**src/rtl/trap_shaper_cfg.sv**
```systemverilog
// Runtime-configurable trapezoidal shaper: valid-tagged 7-register pipeline, warm-up FSM,
// flush on cfg_load, saturating output. Define TRAP_SHAPER_PEAK_EN to add the peak detector.
module trap_shaper_cfg #(
  parameter int ADC_W     = 14,
  parameter int OUT_W     = 16,
  parameter int ACC_W     = 40,
  parameter int COEF_W    = 12,
  parameter int MAX_DEPTH = 64,
  parameter int SHIFT     = 4
) (
  input  logic                    clk,
  input  logic                    reset,
  input  logic                    in_valid,
  input  logic [ADC_W-1:0]        in_data,
  input  logic                    cfg_load,
  input  logic [6:0]              cfg_k,
  input  logic [6:0]              cfg_l,
  input  logic [COEF_W-1:0]       cfg_kc,
  input  logic [COEF_W-1:0]       cfg_m1,
  input  logic [COEF_W-1:0]       cfg_m2,
  output logic                    out_valid,
  output logic signed [OUT_W-1:0] out_data,
  output logic                    out_primed,
  output logic                    out_sat,
  output logic                    cfg_err
`ifdef TRAP_SHAPER_PEAK_EN
  ,
  input  logic signed [OUT_W-1:0] cfg_thr,
  output logic                    peak_valid,
  output logic signed [OUT_W-1:0] peak_data
`endif
);
  localparam int PROD_W = COEF_W + ADC_W + 2;
  localparam int FULL_W = ACC_W + COEF_W + 1;
  localparam int DIFF_W = ADC_W + 1;
  localparam int IDX_W  = $clog2(MAX_DEPTH);
  localparam int STAGES = 6;
  localparam logic signed [ACC_W-1:0] Y_MAX = ACC_W'((64'sd1 <<< (OUT_W-1)) - 64'sd1);
  localparam logic signed [ACC_W-1:0] Y_MIN = ~Y_MAX;

  typedef enum logic [1:0] {IDLE, FILL, RUN} state_t;

  // Coefficient product, kept at PROD_W bits and sign-extended by the caller.
  function automatic logic signed [PROD_W-1:0] coef_mul(input logic [COEF_W-1:0] c,
                                                        input logic signed [ACC_W-1:0] v);
    logic signed [FULL_W-1:0] a, b, full;
    a    = FULL_W'($signed({1'b0, c}));
    b    = FULL_W'(v);
    full = a * b;
    return full[PROD_W-1:0];
  endfunction

  logic [6:0]        k_r, l_r, k_clamp, l_clamp, need, cnt, cnt_nxt;
  logic [COEF_W-1:0] kc_r, m1_r, m2_r;
  logic              clamp_err;
  state_t            state, state_nxt;

  logic [ADC_W-1:0]         x_r;
  logic [ADC_W-1:0]         dl   [MAX_DEPTH-1];
  logic [ADC_W-1:0]         hist [MAX_DEPTH];
  logic [IDX_W-1:0]         k_idx, l_idx, l_idx1;
  logic signed [DIFF_W-1:0] d_b, e_b, d_c;
  logic signed [PROD_W-1:0] ke_c, m1p_e, m2p_e;
  logic signed [ACC_W-1:0]  p, q, s, q_sum, s_sh;
  logic [STAGES-1:0]        vld, prim;
  logic signed [OUT_W-1:0]  y_nxt;
  logic                     y_sat;

  // NOTE: defaults are assigned first so no path leaves a variable unassigned (no latch).
  always_comb begin
    k_clamp   = cfg_k;
    l_clamp   = cfg_l;
    clamp_err = 1'b0;
    if (cfg_k == 7'd0) begin
      k_clamp   = 7'd1;
      clamp_err = 1'b1;
    end else if (int'(cfg_k) > MAX_DEPTH - 1) begin
      k_clamp   = 7'(MAX_DEPTH - 1);
      clamp_err = 1'b1;
    end
    if (int'(cfg_l) + 1 > MAX_DEPTH - 1) begin
      l_clamp   = 7'(MAX_DEPTH - 2);
      clamp_err = 1'b1;
    end
  end

  always_ff @(posedge clk or negedge reset) begin
    if (!reset) begin
      k_r     <= 7'd1;
      l_r     <= 7'd0;
      kc_r    <= '0;
      m1_r    <= '0;
      m2_r    <= '0;
      cfg_err <= 1'b0;
    end else if (cfg_load) begin
      k_r     <= k_clamp;
      l_r     <= l_clamp;
      kc_r    <= cfg_kc;
      m1_r    <= cfg_m1;
      m2_r    <= cfg_m2;
      cfg_err <= clamp_err;
    end
  end

  // Warm-up: count accepted samples until the deepest tap holds real history.
  assign need = (k_r > l_r + 7'd1) ? k_r : l_r + 7'd1;

  always_ff @(posedge clk or negedge reset) begin
    if (!reset) begin
      state <= IDLE;
      cnt   <= '0;
    end else begin
      state <= state_nxt;
      cnt   <= cnt_nxt;
    end
  end

  always_comb begin
    state_nxt = state;
    cnt_nxt   = cnt;
    if (cfg_load) begin
      state_nxt = IDLE;
      cnt_nxt   = '0;
    end else if (in_valid) begin
      case (state)
        IDLE: begin
          cnt_nxt   = 7'd1;
          state_nxt = (7'd1 >= need) ? RUN : FILL;
        end
        FILL: begin
          cnt_nxt = cnt + 7'd1;
          if (cnt + 7'd1 >= need) state_nxt = RUN;
        end
        default: ;
      endcase
    end
  end

  // hist[i] is x[n-i] for the sample currently in stage A.
  always_comb begin
    hist[0] = x_r;
    for (int i = 1; i < MAX_DEPTH; i++) hist[i] = dl[i-1];
  end

  assign k_idx  = k_r[IDX_W-1:0];
  assign l_idx  = l_r[IDX_W-1:0];
  assign l_idx1 = l_idx + IDX_W'(1);
  assign q_sum  = q + ACC_W'(m2p_e);
  assign s_sh   = s >>> SHIFT;

  always_comb begin
    y_nxt = s_sh[OUT_W-1:0];
    y_sat = 1'b0;
    if (s_sh > Y_MAX) begin
      y_nxt = Y_MAX[OUT_W-1:0];
      y_sat = 1'b1;
    end else if (s_sh < Y_MIN) begin
      y_nxt = Y_MIN[OUT_W-1:0];
      y_sat = 1'b1;
    end
  end

  // NOTE: non-blocking assignments so every stage reads its predecessor's pre-edge value.
  always_ff @(posedge clk or negedge reset) begin
    if (!reset) begin
      // NOTE: the delay line is reset deliberately: FILL-phase outputs must see zero history.
      for (int i = 0; i < MAX_DEPTH - 1; i++) dl[i] <= '0;
      x_r <= '0;  d_b <= '0;  e_b <= '0;  d_c <= '0;  ke_c <= '0;
      m1p_e <= '0;  m2p_e <= '0;  p <= '0;  q <= '0;  s <= '0;
      vld <= '0;  prim <= '0;
      out_valid <= 1'b0;  out_data <= '0;  out_primed <= 1'b0;  out_sat <= 1'b0;
    end else if (cfg_load) begin
      for (int i = 0; i < MAX_DEPTH - 1; i++) dl[i] <= '0;
      p <= '0;  q <= '0;  s <= '0;
      vld <= '0;  prim <= '0;
      out_valid <= 1'b0;  out_primed <= 1'b0;  out_sat <= 1'b0;
    end else begin
      vld  <= {vld[STAGES-2:0], in_valid};
      prim <= {prim[STAGES-2:0], in_valid && (state_nxt == RUN)};
      if (in_valid) x_r <= in_data;
      if (vld[0]) begin
        d_b   <= $signed({1'b0, hist[0]}) - $signed({1'b0, hist[k_idx]});
        e_b   <= $signed({1'b0, hist[l_idx]}) - $signed({1'b0, hist[l_idx1]});
        dl[0] <= x_r;
        for (int i = 1; i < MAX_DEPTH - 1; i++) dl[i] <= dl[i-1];
      end
      if (vld[1]) begin
        d_c  <= d_b;
        ke_c <= coef_mul(kc_r, ACC_W'(e_b));
      end
      if (vld[2]) p <= p + ACC_W'(d_c) - ACC_W'(ke_c);
      if (vld[3]) begin
        m1p_e <= coef_mul(m1_r, p);
        m2p_e <= coef_mul(m2_r, p);
      end
      if (vld[4]) begin
        q <= q_sum;
        s <= s + q_sum + ACC_W'(m1p_e);
      end
      out_valid <= vld[5];
      if (vld[5]) begin
        out_data <= y_nxt;
        out_sat  <= y_sat;
        if (prim[5]) out_primed <= 1'b1;
      end
    end
  end

`ifdef TRAP_SHAPER_PEAK_EN
  logic signed [OUT_W-1:0] thr_r, pk_max;
  logic                    pk_open;

  always_ff @(posedge clk or negedge reset) begin
    if (!reset) begin
      thr_r      <= '0;
      pk_max     <= '0;
      pk_open    <= 1'b0;
      peak_valid <= 1'b0;
      peak_data  <= '0;
    end else begin
      peak_valid <= 1'b0;
      if (cfg_load) begin
        thr_r   <= cfg_thr;
        pk_open <= 1'b0;
      end else if (out_valid && out_primed) begin
        if (out_data > thr_r) begin
          if (!pk_open || out_data > pk_max) pk_max <= out_data;
          pk_open <= 1'b1;
        end else if (pk_open) begin
          peak_valid <= 1'b1;
          peak_data  <= pk_max;
          pk_open    <= 1'b0;
        end
      end
    end
  end
`endif
endmodule

```
**config.mk**
```make
export PLATFORM = asap7
export DESIGN_NAME = trap_shaper_cfg
export DESIGN_NICKNAME = d
export VERILOG_FILES = /design/src/rtl/trap_shaper_cfg.sv
export SDC_FILE = /design/constraint.sdc
export NUM_CORES = 2
export LEC_CHECK = 0
export BUFFER_PORTS_ARGS = -buffer_cell BUFx3_ASAP7_75t_R
export CAP_MARGIN = 20
export CORE_UTILIZATION = 30
export CORNER = TC
export DETAILED_ROUTE_END_ITERATION = 12
export SLEW_MARGIN = 20
export SYNTH_ARGS = -nofsm -noshare
export SYNTH_HDL_FRONTEND = slang
export SYNTH_SLANG_ARGS = --single-unit
```
**constraint.sdc**
```tcl
# times in ps, capacitances in fF
create_clock -name clk -period 1020 [get_ports clk]
set_clock_uncertainty 5 [all_clocks]
set_input_delay 204 -clock clk [delete_from_list [all_inputs] [get_ports clk]]
set_output_delay 204 -clock clk [all_outputs]
set_load 2 [all_outputs]
```
* Word level (Yosys, flattened, before mapping) *
Index checks and enable logic that the tools add are counted.
W data, S select, Z words.

word-level totals
  bits in registers = 1,236
  memories kept = 0
  memory bits (read-only) = 0
  input port bits = 68
  RAM bits = 0
  logic and storage cells = 178
  latch bits = 0
  output and inout bits = 20

cells by class
  bitwise logic cells = 4
  add/sub/neg operators = 11
  div/mod/pow operators = 0
  equal/unequal tests = 2
  shift operators = 0
  reductions and logical operators = 17
  order comparisons = 10
  muxes and demuxes = 44
  $mul = 3

operators by type and width
  cell                    count
  $mux W882               2
  $bmux W14 S6            3
  $mux W40                6
  $mux W14                6
  $add A40 B28 Y40        2
  $mul A13 B40 Y28        2
  $mux W7                 6
  $add A40 B15 Y40        1
  $add A40 B40 Y40        1
  $sub A40 B28 Y40        1
  $gt A36 B16 Y1 const B  1
  $lt A36 B16 Y1 const B  1
  $mux W16                2
  $sub A14 B14 Y15        2
  $mul A13 B15 Y28        1
  $ge A7 B7 Y1 const B    3
  $not A6 Y7              3
  $add A7 B1 Y7 const B   2
  $pmux W7 S2             1
  $reduce_and A2 Y1       7
  $mux W6                 2
  $reduce_bool A2 Y1      6
  $mux W1                 11
  $add A7 B1 Y8 const B   1
  other kinds (15)        18

* Logic depth before layout (Yosys ltp) *
  depth after elaboration = 11
  depth in mapped cells = 32
  gate-level depth less buffers = 25

* Least setup slack after synthesis *
Ideal clock, no wire load.

  kind = register -> register
  start point = register l_r[1]
  end point = register e_b[13]
  path slack = 123.1 ps
  setup time = 18.8 ps
  path buffers = 9
  cell stages (with the launch flop) = 31
  data arrival time = 873.1 ps
  clock period less this slack = 896.9 ps
  data required time = 996.2 ps
  cells stage by stage = DFFASRHQNx1 > BUFx6f > BUFx3 > BUFx3 > BUFx3 > BUFx3 > BUFx3 > BUFx3 > BUFx2 > BUFx2 > OA211x2 > NOR2x1 > AO221x1 > OA211x2 > OR3x1 > OA21x2 > FAx1 > INVx1 > FAx1 > FAx1 > MAJx2 > OA21x2 > MAJx2 > AOI211x1 > AOI211x1 > NOR2x1 > FAx1 > INVx1 > FAx1 > NAND2x1 > OA21x2

between the ends
  longest elaborated chain between the ends = 6
  elaborated cells between the ends (all ways) = 10
  those cells by class = 2 x add/sub; 6 x mux; 2 x bitwise

ends and longest elaborated chain
  what                                          RTL line  source
  start, declared                               53        logic [6:0] k_r, l_r, k_clamp, l_clamp, need, cnt, cnt_nxt;
  start signal, assigned                        97        l_r <= l_clamp;
  $add A6 B1 Y6                                 147       assign l_idx1 = l_idx + IDX_W'(1);
  $not A6 Y7 (not written as such)              183       e_b <= $signed({1'b0, hist[l_idx]}) - $signed({1'b0, hist[l_idx1]});
  $bmux W14 S6                                  183
  $mux W14 (not written as such) (2 in series)  183
  $sub A14 B14 Y15 *                            183
  end signal, assigned                          183
  end, declared                                 62        logic signed [DIFF_W-1:0] d_b, e_b, d_c;

Every way passes the cells marked *; elsewhere a longest branch is shown, timed or not. The select of a mux whose other input is x is not followed.
A chain may end at the register's enable or synchronous reset.

* Worst setup path after layout *
Same ends and word-level chain as after synthesis.

==> summary.md <==
| Metric | Value |
|---|---|
| Area leader, netlist | DFFASRHQNx1_ASAP7_75t_R |
| Min Tclk post-route | 973 ps |
| DR DRC count | 0 |
| Slowest cell on the critical path | DFFASRHQNx1_ASAP7_75t_R |
| Total number of yosys warnings | 1 |
| Post-CTS setup buffers | 0 |
| Vias in the first global route | 106000 |
| Area taken by multi-input logic gates | 0.00101 sq mm |
| Total M3 wirelength after detailed routing | 22000 um |
| Actual transition at the worst max-transition pin | 332 ps |
| Core area | 0.00549 sq mm |
| Top post-synthesis cells by area | DFFASRHQNx1_ASAP7_75t_R 28%, OA211x2_ASAP7_75t_R 13%, NAND2x1_ASAP7_75t_R 10% |
| Crit path capture type | flip-flop |
| Dominant synthesized flop cell | DFFASRHQNx1_ASAP7_75t_R |
| Count of hold buffers inserted by post-cts repair | 0 |
| Number of cells on the worst reg-to-reg path | 25 |
| Sum of routed wire length over all layers | 44300 um |
| Area added between synthesis and finish | 4.96% |
| Total overflow reported by the global router | 0 |
| Critical setup path kind | reg2reg |
| Total of endpoints with negative setup slack in the final report | 0 |
| Share of the synthesized area in the top cell type | 0.280 |
| First-pass GRT wire length | 64700 um |
| Power density relative to cell area | 5560 mW/mm^2 |
| Overall global routing resource usage | 0.0881 |
| Failing checks | max-slew violations |
| Normalized max-slew margin | -0.0361 |
| Die footprint | 0.00581 sq mm |
| Clock slew at the register clock pins of the worst setup and hold paths | 21 ps |
| Cell seen most often among critical-path stages | FAx1_ASAP7_75t_R |
| Simple logic cell fraction of the synthesized area | 0.229 |
| Total number of vias | 125000 |
| CTS tree | done |
| Final non-filler cell area | 0.00173 sq mm |
| Compound-Gate Fraction of Synth Area | 0.241 |
| Count of nets after finishing | 14700 |
| Worst endpoint data arrival time | 1065 ps |
| Number of buffers on the longest clock path | 4 |
| Cell Area, Synth | 0.00165 sq mm |
| Post-synthesis sequential element count | 1222 |
| Part of the Yosys area used for sequential elements | 0.280 |
| Horiz. Die Dim | 76.2 um |
| Critical Path Source Type | flip-flop |
| Maximum number of pins on one net before global-route repair | 213 |
| Largest incremental delay on the critical path | 88 ps |
| Main combinational cell family by area after synthesis | compound AO/OA/AOI/OAI gates |
| Source-to-sink clock delay at the later pin of the worst-skew pair | 132 ps |
| Setup repair after global routing missed its margin | no |
| Area post-placement | 0.00168 sq mm |
| Uppermost layer routed | M6 |
| Total of max-cap violations | 0 |
| Total Neg Setup Slack | 0 ps |
| Hold Crit Class | reg2reg |
| Fill cell total of the finished layout | 25400 |
| Leakage power summed over all cells | 1310 nW |
| Die height | 76.2 um |
| Final total power | 9.64 mW |
| Max-slew violation count | 33 |
| WL M2 | 16200 um |
| First-pass iteration count of the detailed router | 5 |
| Number of different library cells in the post-synthesis netlist | 50 |
| Final count of hold timing violations | 0 |
| Sum of M4 wire segment lengths after detailed routing | 5200 um |
| Antenna Nets Post-Route | 0 |
| Area share of fa/ha/maj cells after synthesis | 0.0888 |
| Fmax achieved | 1030 MHz |
| Number of DRC markers after the initial detailed-route iteration | 3843 |
| Post-synthesis instance total | 13500 |
| Maximum level of the CTS H-tree | 3 |
| Number of instances on the worst hold path | 1 |
| Antenna Cells | 0 |
| CTS Root Cell | BUFx16f_ASAP7_75t_R |
| GPL Wtd Cong | 0.578 |
| Mean instance size in the synthesized netlist | 0.122 sq um |
| Number of non-filler instances in the completed layout | 14900 |
| Critical path required time | 1113 ps |
| Sequential cell area | 463 sq um |
| Placed Instances | 14800 |
| Resize count post-CTS | 0 |
| CTS Buf Count | 84 |
| HPWL after detailed placement | 29400 um |
| Ports | 88 |
| Largest fanout on the critical path | 56 |
| Worst voltage drop across the vdd grid | 12.8 mV |
| Proportion of layout cells with a drive suffix above 1 | 0.297 |
| Port Buffer Count | 87 |
| Final cycle utilization of the critical path | 0.954 |
| Starting density of the core | 0.301 |
| Detailed-route wire length per cell | 2.96 um |
| Async S/R FF share, synth | 1.00 |
| Parity-gate share of the synthesized area counting xor and xnor cells | 0.0537 |
| Clk sink count | 1222 |
| Vias per std cell | 8.36 |
| Rows | 274 |
| Run status | finished with violations |
[final timing paths]
path / start / endpoint / slack (ps)
worst max-delay path: l_r[1] / e_b[13] / 47
worst min-delay path: prim[4] / prim[5] / 41
worst max register to register: l_r[1] / e_b[13] / 47
worst min register to register: prim[4] / prim[5] / 41
max in group asynchronous: reset / m2p_e[25] / 595
min in group asynchronous: reset / dl[295] / 76
[state kept, by name, indices dropped and copies added, names as in the netlist, 2 cells and up]
signal,count
x_r,14
m1p_e,28
cnt,7
ke_c,28
vld,6
q,40
dl,882
k_r,6
m1_r,12
s,40
p,28
e_b,15
l_r,6
prim,6
m2_r,12
kc_r,12
d_c,15
m2p_e,28
out_data,16
d_b,15
state,2
[critical path: cells and delay by family (launching register included)]
family / cells / cell delay (ps)
AO/OA/AOI/OAI: 8 / 224
adder cells (fa/ha/maj): 7 / 262
buffers and inverters: 4 / 152
flip-flops: 1 / 88
AND/OR/NAND/NOR: 6 / 192
[layer usage]
layer,GRT usage,up-vias
M3,0.182,8176
M4,0.0214,441
M6,0,0
M5,0.0111,9
M2,0.214,73000
M7,0,-
M1,-,43300
[where the power goes]
part,total [mW],internal (mW),switching [mW]
sequential,1.39,1.17,0.219
combinational,6.73,3.39,3.34
clock,1.51,0.931,0.583
total,9.64,5.49,4.14
[through the flow]
| stage | hold WS, ps | worst slack, ps | util |
|---|---|---|---|
| global placement | 46.6 | 71.5 | 0.307 |
| global route | 45.6 | 27.8 | 0.316 |
| detailed placement | 46.2 | 76.3 | 0.307 |
| finish | 41.5 | 47.1 | 0.316 |
| CTS | 41.2 | 53.5 | 0.315 |
| floorplan | 44.4 | 123 | - |
[cell families after synthesis]
logic type / after synthesis
compound gates: 3453
xor+xnor: 553
other cells: 1
simple gates: 4289
flops: 1222
fa+ha+maj: 773
buf+inv: 3210
[layout by cell type, fill, tap and decap left out, drive strengths merged, types with 4 or more instances in the layout]
cell type	count
AO221	122
OR4	73
AOI22	37
NAND3	10
AND4	29
OA33	13
XNOR2	366
OAI22	44
OR5	12
OA31	22
NAND2	1954
DFFASRHQN	1222
OR2	264
BUF	489
AOI221	9
NOR2	847
AO21	603
AO31	12
AO222	9
NOR3	9
AO22	61
CKINVDC	4
OA21	352
FA	621
OR3	512
OA22	32
AO211	5
AND3	230
AND5	13
AOI21	70
OA222	24
AND2	336
AOI211	48
OA211	1886
AO32	45
MAJ	152
TIEHI	1222
INV	2107
OAI21	55
XOR2	187
[Yosys cell counts, drive strengths merged, types with 187 or more instances]
| master | number |
|---|---|
| INV | 2086 |
| NAND2 | 1954 |
| OA211 | 1886 |
| DFFASRHQN | 1222 |
| BUF | 1124 |
| NOR2 | 847 |
| FA | 621 |
| AO21 | 603 |
| OR3 | 512 |
| XNOR2 | 366 |
| OA21 | 352 |
| AND2 | 336 |
| OR2 | 264 |
| AND3 | 230 |
| XOR2 | 187 |
[cell type report]
class / instances / share of cell area
tie: 1222 / 0.0308
sequential: 1222 / 0.267
inverter: 2086 / 0.0528
tap: 824 / 0.0139
clock inverter: 25 / 0.00189
clock buffer: 120 / 0.0242
multi-input combinational: 9068 / 0.584
timing repair buffer: 369 / 0.0253
Note: power is estimated with default switching activity, not from simulation.
